## src/rtl/pcm_serial_tx.sv

```systemverilog
// pcm_serial_tx -- transmit end of the noise-cancellation datapath.
// Buffers filtered samples in a small FIFO and shifts each one out MSB-first
// on a 3-wire DAC link (sclk / fsync / sdata), with a one-bit idle gap
// between frames.
//
// Optional feature macro: TX_PARITY_EN -- when defined, an even-parity bit
// (XOR of all data bits) is appended after the LSB, so frames are DATA_W+1
// bits long.
//
// Ports:
//   clk        in   system clock, rising edge
//   rst        in   synchronous active-high reset
//   in_valid   in   sample present on in_data
//   in_data    in   [DATA_W-1:0] sample (sent as raw bits)
//   in_ready   out  FIFO not full (combinational)
//   sclk       out  serial bit clock, low when idle; DAC samples on rising edge
//   fsync      out  high for the whole MSB bit period of each frame
//   sdata      out  serial data, MSB first; 0 when idle
//   busy       out  high in LOAD, SHIFT or GAP
//   overflow   out  sticky: a sample was offered while full
//   fifo_level out  [$clog2(FIFO_DEPTH):0] FIFO occupancy
module pcm_serial_tx #(
  parameter int DATA_W     = 16,
  parameter int FIFO_DEPTH = 8,
  parameter int CLK_DIV    = 4
) (
  input  logic                          clk,
  input  logic                          rst,
  input  logic                          in_valid,
  input  logic [DATA_W-1:0]             in_data,
  output logic                          in_ready,
  output logic                          sclk,
  output logic                          fsync,
  output logic                          sdata,
  output logic                          busy,
  output logic                          overflow,
  output logic [$clog2(FIFO_DEPTH):0]   fifo_level
);

`ifdef TX_PARITY_EN
  localparam int FRAME_W = DATA_W + 1;
`else
  localparam int FRAME_W = DATA_W;
`endif

  localparam int PTR_W = $clog2(FIFO_DEPTH);
  localparam int LVL_W = PTR_W + 1;
  localparam int DIV_W = $clog2(CLK_DIV);
  localparam int BIT_W = $clog2(FRAME_W);

  localparam logic [LVL_W-1:0] FULL_LVL = LVL_W'(FIFO_DEPTH);
  localparam logic [DIV_W-1:0] DIV_LAST = DIV_W'(CLK_DIV - 1);
  localparam logic [DIV_W-1:0] DIV_HALF = DIV_W'(CLK_DIV / 2);
  localparam logic [BIT_W-1:0] BIT_LAST = BIT_W'(FRAME_W - 1);

  localparam logic [1:0] S_IDLE  = 2'd0;
  localparam logic [1:0] S_LOAD  = 2'd1;
  localparam logic [1:0] S_SHIFT = 2'd2;
  localparam logic [1:0] S_GAP   = 2'd3;

  // ---------------------------------------------------------------- FIFO
  logic [DATA_W-1:0] mem [FIFO_DEPTH];
  logic [PTR_W-1:0]  wr_ptr, rd_ptr;
  logic [LVL_W-1:0]  level;
  logic [1:0]        state;
  logic              push, pop;

  assign in_ready   = (level != FULL_LVL);
  assign fifo_level = level;
  // in_ready already excludes full, so a same-edge pop never lets a push in.
  assign push = in_valid & in_ready;
  assign pop  = (state == S_LOAD);

  always_ff @(posedge clk) begin
    if (push) mem[wr_ptr] <= in_data;
  end

  always_ff @(posedge clk) begin
    if (rst) begin
      wr_ptr   <= '0;
      rd_ptr   <= '0;
      level    <= '0;
      overflow <= 1'b0;
    end else begin
      if (push) wr_ptr <= wr_ptr + 1'b1;
      if (pop)  rd_ptr <= rd_ptr + 1'b1;
      case ({push, pop})
        2'b10:   level <= level + 1'b1;
        2'b01:   level <= level - 1'b1;
        default: level <= level;
      endcase
      if (in_valid && !in_ready) overflow <= 1'b1;
    end
  end

  // ---------------------------------------------------------------- serializer
  logic [FRAME_W-1:0] shift_reg;
  logic [FRAME_W-1:0] frame_word;
  logic [DIV_W-1:0]   div;
  logic [BIT_W-1:0]   bit_idx;
  logic [DATA_W-1:0]  head;

  assign head = mem[rd_ptr];
`ifdef TX_PARITY_EN
  assign frame_word = {head, ^head};
`else
  assign frame_word = head;
`endif

  always_ff @(posedge clk) begin
    if (rst) begin
      state     <= S_IDLE;
      div       <= '0;
      bit_idx   <= '0;
      shift_reg <= '0;
    end else begin
      case (state)
        S_IDLE: begin
          if (level != '0) state <= S_LOAD;
        end
        S_LOAD: begin
          shift_reg <= frame_word;
          bit_idx   <= '0;
          div       <= '0;
          state     <= S_SHIFT;
        end
        S_SHIFT: begin
          if (div == DIV_LAST) begin
            // Bit boundary: next bit appears on sdata as div wraps to 0.
            div       <= '0;
            shift_reg <= {shift_reg[FRAME_W-2:0], 1'b0};
            if (bit_idx == BIT_LAST) begin
              bit_idx <= '0;
              state   <= S_GAP;
            end else begin
              bit_idx <= bit_idx + 1'b1;
            end
          end else begin
            div <= div + 1'b1;
          end
        end
        S_GAP: begin
          if (div == DIV_LAST) begin
            div   <= '0;
            state <= (level != '0) ? S_LOAD : S_IDLE;
          end else begin
            div <= div + 1'b1;
          end
        end
        default: state <= S_IDLE;
      endcase
    end
  end

  // Outputs decode straight from state so idle/gap levels need no extra regs.
  assign busy  = (state != S_IDLE);
  assign sdata = (state == S_SHIFT) & shift_reg[FRAME_W-1];
  assign fsync = (state == S_SHIFT) && (bit_idx == '0);
  assign sclk  = (state == S_SHIFT) && (div >= DIV_HALF);

endmodule

```

## config.mk

```make
export PLATFORM = asap7
export DESIGN_NAME = pcm_serial_tx
export DESIGN_NICKNAME = d
export VERILOG_FILES = /design/src/rtl/pcm_serial_tx.sv
export SDC_FILE = /design/constraint.sdc
export NUM_CORES = 1
export LEC_CHECK = 0
export BUFFER_PORTS_ARGS = -buffer_cell BUFx2_ASAP7_75t_R
export CORE_MARGIN = 2
export CORE_UTILIZATION = 40
export CORNER = TC
export DETAILED_ROUTE_END_ITERATION = 7
export PLACE_DENSITY = 0.54
export SETUP_SLACK_MARGIN = 50.0
export SYNTH_ARGS = -nofsm -noshare
export SYNTH_HDL_FRONTEND = slang
export SYNTH_SLANG_ARGS = --single-unit
```

## constraint.sdc

```tcl
# times in ps, capacitances in fF
create_clock -name clk -period 360 [get_ports clk]
set_input_delay 36 -clock clk [delete_from_list [all_inputs] [get_ports clk]]
set_output_delay 36 -clock clk [all_outputs]
set_load 1 [all_outputs]
```

======== Yosys cells after proc, flatten, opt, wreduce, memory -nomap -nowiden ========
Memory sizes are Yosys's and may differ from the RTL's. A register that Yosys moved wholly into a read port is not among the register bits.
Cells that the tools add are included.
word-level totals
  register bits ........................... 35
  memory bits (writable) .................. 128
  input port bits ......................... 19
  word-level logic and storage cells ...... 62
  memories ................................ 1
memories
  name  words  bits a word  rd ports  clocked after memory_dff  wr ports  line  RTL
  mem   8      16           1         1                         1         62    logic [DATA_W-1:0] mem [FIFO_DEPTH];
cells by class
  reduce and logical (&&, ||, !) cells .... 14
  equal/unequal tests ..................... 12
  bitwise logic cells ..................... 2
  mux-type cells .......................... 18
  $add $sub $neg .......................... 6
  order comparisons ....................... 1
operator list
  kind                   number
  $pmux W16 S2           1
  $mux W16               1
  $pmux W4 S2            2
  $mux W2                5
  $add A4 B1 Y4 const B  2
  $eq A2 B2 Y1 const B   4
  $mux W4                2
  $ne A2 B2 Y1 const B   4
  $pmux W2 S4            1
  $reduce_bool A2 Y1     4
  $add A3 B1 Y3 const B  2
  $mux W3                2
  $eq A2 B1 Y1 const B   2
  $eq A4 B4 Y1 const B   1
  $logic_not A4 Y1       1
  $ne A4 B4 Y1 const B   1
  $pmux W2 S2            1
  $reduce_and A4 Y1      1
  $reduce_bool A4 Y1     1
  $sub A4 B1 Y4 const B  1
  $logic_and A1 B1 Y1    3
  $mux W1                3
  $add A2 B1 Y2 const B  1
  $and A1 B1 Y1          2
  5 further kinds        5

======== Longest topological paths before layout ========
Gate-level depths: netlist of the first run.
  depth after elaboration ................. 4
  depth in mapped cells ................... 10

======== Worst setup path after synthesis of the first run ========
No wires, ideal clock.
  kind .................................... register to register
  from .................................... register state[0]
  to ...................................... register level[2] (netlist: fifo_level[2])
  setup time .............................. 17.3 ps
  required time ........................... 342.7 ps
  path slack .............................. 58.1 ps
  period minus slack after synthesis ...... 301.9 ps
  data arrival time ....................... 284.6 ps
  cell stages (with the launch flop) ...... 11
  buffers on the path ..................... 1
  cells stage by stage .................... DFFHQNx1 > BUFx3 > INVx2 > AND2x2 > AND2x2 > FAx1 > INVx1 > OA211x2 > AO22x1 > XNOR2x2 > AND2x2
between the ends
  word-level cells in the longest chain between the ends .. 3
  elaborated cells between the ends (all ways) .. 5
  classes of those cells .................. 3 x eq/ne; 1 x mux; 1 x reduce/logical
ends and longest elaborated chain
  what                                               line  RTL
  from (decl)                                        65    logic [1:0] state;
  from (signal assigned)                             145   state <= (level != '0) ? S_LOAD : S_IDLE;
  $eq A2 B1 Y1 (*)                                   72    assign pop = (state == S_LOAD);
  $eq A2 B1 Y1 or $eq A2 B2 Y1 (tied branches)       87    case ({push, pop})
  $pmux W4 S2 or $reduce_bool A2 Y1 (tied branches)  --
  to (signal assigned)                               88    2'b10: level <= level + 1'b1;
  to (signal assigned)                               89    2'b01: level <= level - 1'b1;
  to (signal assigned)                               90    default: level <= level;
  to (decl)                                          64    logic [LVL_W-1:0] level;
Mark *: on every way between the ends. The rest lies on a longest branch, timed or not.
A chain may end at the register's enable or synchronous reset.

======== Worst setup path in the final report of the first run ========
  from .................................... register level[0] (netlist: fifo_level[0])
  to ...................................... register level[2] (netlist: fifo_level[2])
between the ends
  word-level cells in the longest chain between the ends .. 4
  elaborated cells between the ends (all ways) .. 8
  classes of those cells .................. 2 x add/sub; 3 x eq/ne; 1 x mux; 1 x bitwise; 1 x reduce/logical
ends and longest elaborated chain
  what                                               line  RTL
  $ne A4 B4 Y1                                       68    assign in_ready = (level != FULL_LVL);
  $and A1 B1 Y1                                      71    assign push = in_valid & in_ready;
  $eq A2 B1 Y1 or $eq A2 B2 Y1 (tied branches)       87
  $pmux W4 S2 or $reduce_bool A2 Y1 (tied branches)  --
Parallel ways exist; a longest one is shown, timed or not.

==> results of run 1 <==
[critical path: stages, from the launching register on]
cell	delay (ps)
DFFHQNx1	67
NAND3x2	34
OAI21x1	16
AND2x2	25
FAx1	25
INVx1	13
OA211x2	36
AO22x2	28
XNOR2x2	28
AND2x2	19
[cell type report]
| class | count | share of cell area (%) |
|---|---|---|
| Tap cell | 120 | 2.840 |
| Inverter | 21 | 0.8283 |
| Timing Repair Buffer | 97 | 6.437 |
| Clock buffer | 23 | 4.118 |
| Clock inverter | 9 | 1.538 |
| Multi-Input combinational cell | 566 | 44.94 |
| Sequential cell | 166 | 39.30 |
[placed cells by master (no fill, tap or decap), drive strengths merged]
master	synthesis	final
AND2	78	78
AND3	14	14
AND4	4	4
AND5	1	1
AO21	190	190
AO22	6	6
AO221	6	6
AO32	1	1
AOI21	4	4
AOI221	11	11
BUF	56	120
CKINVDC	0	4
DFFHQN	166	166
FA	1	1
INV	21	26
NAND2	28	28
NAND3	1	1
NOR2	122	122
OA21	37	37
OA211	4	4
OA22	20	20
OAI21	2	2
OAI22	5	5
OR2	6	6
OR3	17	17
OR5	1	1
XNOR2	6	6
XOR2	1	1
[per-layer routing]
| metal | track usage, % | vias to the layer above | share of wire (%) |
|---|---|---|---|
| M4 | 1.509 | 40 | 5.3 |
| M6 | 0 | 0 | 0 |
| M3 | 12.10 | 255 | 46 |
| M7 | 0 | - | 0 |
| M2 | 15.31 | 3967 | 46 |
| M5 | 1.594 | 0 | 2.2 |
| M1 | - | 2882 | - |
[power groups by stage]
stage	sequential (mW)	clock, mW	combinational (mW)
after floorplan	1.01	0	0.682
after global placement	1.02	0	0.741
after detailed placement	1.02	0	0.746
after CTS	1.00	0.558	0.771
after global routing	1.01	0.573	0.824
final	1.00	0.553	0.787
[logic make-up after synthesis]
group	after synthesis	synth area share, %
AO/OA/AOI/OAI	286	26.87
AND/OR/NAND/NOR	272	22.29
buffers and inverters	77	5.407
adder cells (fa/ha/maj)	1	0.1864
flip-flops	166	44.21
XOR/XNOR	7	1.025
[path summary, 6_finish.rpt]
path / startpoint / to / slack (ps) / depth (start not counted)
hold reg to reg: overflow / overflow / 53 / 1
setup reg to reg: fifo_level[0] / fifo_level[2] / 53 / 9
setup / recovery: fifo_level[0] / fifo_level[2] / 53 / 9
hold / removal: in_data[0] / mem[4][0] / 4 / 3
[timing repair]
action,in CTS,in global routing
gates resized for setup,6,7
hold buffers,42,1
setup buffers,4,4
pin swaps,0,3
hold endpoints to repair,130,6
setup endpoints to repair,3,10
[metrics by stage]
step	area, µm²	cells	utilization, %	total power, mW	worst slack, ps
floorplan	109.5	809	-	1.690	58.08
global placement	112.0	919	41.97	1.764	49.29
detailed placement	112.0	919	41.97	1.770	39.91
CTS	122.6	997	45.95	2.332	46.65
global route	123.2	1002	46.18	2.410	44.66
finish	123.2	1002	46.18	2.343	52.76
==> impl_metrics.yaml, run 1 <==
power:
  power_leakage_nw: 108.2
  irDropWorstVdd_uv: 7861
  swShare_pct: 28.97
  combPwrFrac_pct: 33.6
  p_sw_mw: 0.6787
  p_per_area_nw_per_um2: 19010
  clkPwrFrac_pct: 23.6
  intPower_mw: 1.664
  p_seq_share_pct: 42.8
sta:
  hold_ws_ps: 4.220
  period_share_pct: 85.34
  skew_ps: 6.532
  max_slew_margin_pct: 66.62
  max_freq_ghz: 3.255
  rsz0062_at_grt: "true"
  hold_violations: 0
  setup_viol: 0
  tightest_slew_ps: 106.8
  period_needed_ps: 307.2
  finalSetupTns_ps: 0
  drv_slew: 0
setup_path:
  cp-end-kind: "flop"
  worstPathMaxFanout: 6
  critPathKind: "flop to flop"
  start_kind: "flop"
  crit_arrival_ps: 379
  required_ps: 432
floorplanning:
  initial_utilization_pct: 41.03
  num_rows: 60
  die_x_um: 20.54
  die_h_um: 20.54
  core-area_um2: 266.8
  die-area_um2: 422.0
  io_pins: 29
clock_network:
  clock_path_buffers: 2
  cts-buffers-inserted: 17
  cts_tree: "built"
  cts-htree-levels: 4
  insertion_delay_ps: 86
  clockRootBuffer: "BUFx4"
  clk_transition_reported_paths_ps: 18
  clock_sinks: 166
synth:
  ys_top_cells_by_count: "177 x AO21x1, 166 x DFFHQNx1, 122 x NOR2x1"
  yosys.area.top_type: "DFFHQNx1"
  yosysMostFrequentCell: "AO21x1"
  synthTopCellsByArea: "DFFHQNx1 44%, AO21x1 14%, NOR2x1 9.7%"
  syn_inst: 809
  synth_async_sr_flop_share_pct: 0
  synth-seq-cells: 166
  syn_area_per_cell_um2: 0.1353
  synth_nets: 829
  ys.flop_type: "DFFHQNx1"
  ys_warn_count: 1
  ys_seq_area_share_pct: 44.21
  synth_area_um2: 109.5
  synthDominantCellAreaShare_pct: 44.21
  synth_cell_types: 36
place:
  routabilityCongestion: 0.5337
  dp_hpwl_um: 1351
  port_buffers: 28
worst_hold_path:
  holdCritPathClass: "input pin to flop"
cells_and_area:
  drive_gt1_share_pct: 34.92
  regArea_um2: 48.42
  fin_nets: 889
  area_growth_syn_to_layout_pct: 12.55
  multi_input_area_um2: 55.37
  largest_reg_flops: 128
  fill_cells: 1372
  diodes: 0
route:
  drt-vias-per-instance: 7.130
  wl_m2_um: 1038
  routed_wl_um: 2245
  wl_m3_um: 1038
  wl_per_cell_um: 2.241
  drt_iter0_drc: 206
  num_vias: 7144
  ant_nets: 0
  m4_wirelength_um: 118
  drcViolationCount: 0
  drtPass1Iterations: 4
global_route:
  grt_max_degree: 34
  grt_usage_pct: 6.267
  grt_pass1_vias: 6484
  grt-ovfl-total: 0
  grt_pass1_wl_um: 3453
outcome:
  status: "finished clean"
flow_run:
  max-cap-violations: 0
(Power assumes the default switching activity.)
==> run 2: changes to the inputs <==
Settings changed: MAX_ROUTING_LAYER from default to M5.
==> impl_metrics.yaml, run 2 (synthesis gave the netlist of run 1 again) <==
outcome:
  status: "finished clean"
global_route:
  grt_pass1_vias: 6644
  grt_pass1_wl_um: 3491
  grt_max_degree: 34
  grt_usage_pct: 8.201
  grt-ovfl-total: 0
setup_path:
  cp_num_buf_inv: 1
  crit_arrival_ps: 375
  path_common_cell: "AND2x2"
  critPathKind: "flop to flop"
  max_stage_delay_ps: 66
  worstPathMaxFanout: 6
  start_kind: "flop"
  cp-end-kind: "flop"
  cp_top_family: "compound AO/OA/AOI/OAI gates"
  required_ps: 431
  path_cells: "NAND3x2 > OAI21x1 > AND2x2 > FAx1 > INVx1 > OA211x2 > AO22x2 > XNOR2x2 > AND2x2"
  cp_slowest_cell: "DFFHQNx1"
sta:
  period_needed_ps: 304.1
  setup_viol: 0
  period_share_pct: 84.48
  hold_violations: 0
  hold_ws_ps: 3.733
  drv_slew: 0
  max_slew_margin_pct: 66.95
  finalSetupTns_ps: 0
  tightest_slew_ps: 105.8
  max_freq_ghz: 3.288
  rsz0062_at_grt: "false"
  skew_ps: 6.733
place:
  routabilityCongestion: 0.5782
  dp_hpwl_um: 1356
  port_buffers: 28
floorplanning:
  die-area_um2: 422.0
  initial_utilization_pct: 41.03
  die_x_um: 20.54
  die_h_um: 20.54
  core-area_um2: 266.8
  num_rows: 60
  io_pins: 29
cells_and_area:
  regArea_um2: 48.42
  drive_gt1_share_pct: 35.00
  fill_cells: 1318
  fin_nets: 887
  diodes: 0
  multi_input_area_um2: 55.56
  final_cell_mix: "177 x AO21x1, 165 x DFFHQNx1, 122 x NOR2x1"
  layout_commonest_cell: "AO21x1"
  largest_reg_flops: 128
  area_growth_syn_to_layout_pct: 12.36
power:
  irDropWorstVdd_uv: 5977
  power_leakage_nw: 107.4
  p_per_area_nw_per_um2: 18750
route:
  wl_m2_um: 1037
  m4_wirelength_um: 122
  wl_per_cell_um: 2.233
  num_vias: 7161
  wl_m3_um: 1034
  drcViolationCount: 0
  routed_wl_um: 2233
  drt_iter0_drc: 115
  ant_nets: 0
  drtPass1Iterations: 3
  drt-vias-per-instance: 7.161
clock_network:
  clock_path_buffers: 2
  clock_sinks: 166
  cts-buffers-inserted: 17
  clk_transition_reported_paths_ps: 17
  cts_tree: "built"
  cts-htree-levels: 4
  clockRootBuffer: "BUFx4"
  insertion_delay_ps: 86
worst_hold_path:
  holdCritPathClass: "input pin to flop"
flow_run:
  max-cap-violations: 0
run 2: worst reg2reg max path, stage delays in order (launching register included):
cell and delay [ps]:
DFFHQNx1 66, NAND3x2 35, OAI21x1 16, AND2x2 25, FAx1 25, INVx1 12
OA211x2 36, AO22x2 28, XNOR2x2 29, AND2x2 19
run 2: path summary, 6_finish.rpt:
kind	slack, ps	start	cells past startpoint	end
max	56	fifo_level[0]	9	fifo_level[2]
min	4	in_data[10]	3	mem[2][10]
max reg2reg	56	fifo_level[0]	9	fifo_level[2]
min reg2reg	53	overflow	1	overflow
run 2: per-layer routing:
metal / GRT usage, % / up-vias / share of wire, %
M6: - / 0 / 0
M2: 15.54 / 3999 / 46
M5: 1.437 / 0 / 1.7
M3: 12.19 / 255 / 46
M1: - / 2877 / -
M4: 1.491 / 30 / 5.5
M7: - / - / 0
run 2: what timing repair did:
item	in CTS	in global routing
hold buffers	40	2
setup buffers	4	3
gates resized for setup	6	8
pin swaps	0	4
endpoints found under the setup margin	3	13
endpoints found under the hold margin	130	8
run 2: per-stage QoR:
step,setup slack (ps),instance area [µm²],power [mW],utilization [%],instances
2_1_floorplan,58.08,109.5,1.690,-,809
3_3_place_gp,49.24,112.0,1.764,41.97,919
3_5_place_dp,41.72,112.0,1.771,41.97,919
4_1_cts,46.25,122.3,2.305,45.83,995
5_1_grt,49.72,123.0,2.377,46.10,1000
6_report,55.86,123.0,2.306,46.10,1000
run 2: where the power goes:
group	leakage, nW	total, mW	switching [mW]	internal, mW
sequential	37.2	1.00	0.126	0.876
clock	8.40	0.524	0.237	0.288
combinational	61.8	0.779	0.313	0.467
run 2: final cells by class:
cell class | count | share of cell area, %
Multi-Input combinational cell | 566 | 45.17
Clock buffer | 22 | 3.769
Clock inverter | 10 | 1.754
Tap cell | 120 | 2.845
Inverter | 21 | 0.8297
Sequential cell | 166 | 39.36
Timing Repair Buffer | 95 | 6.270
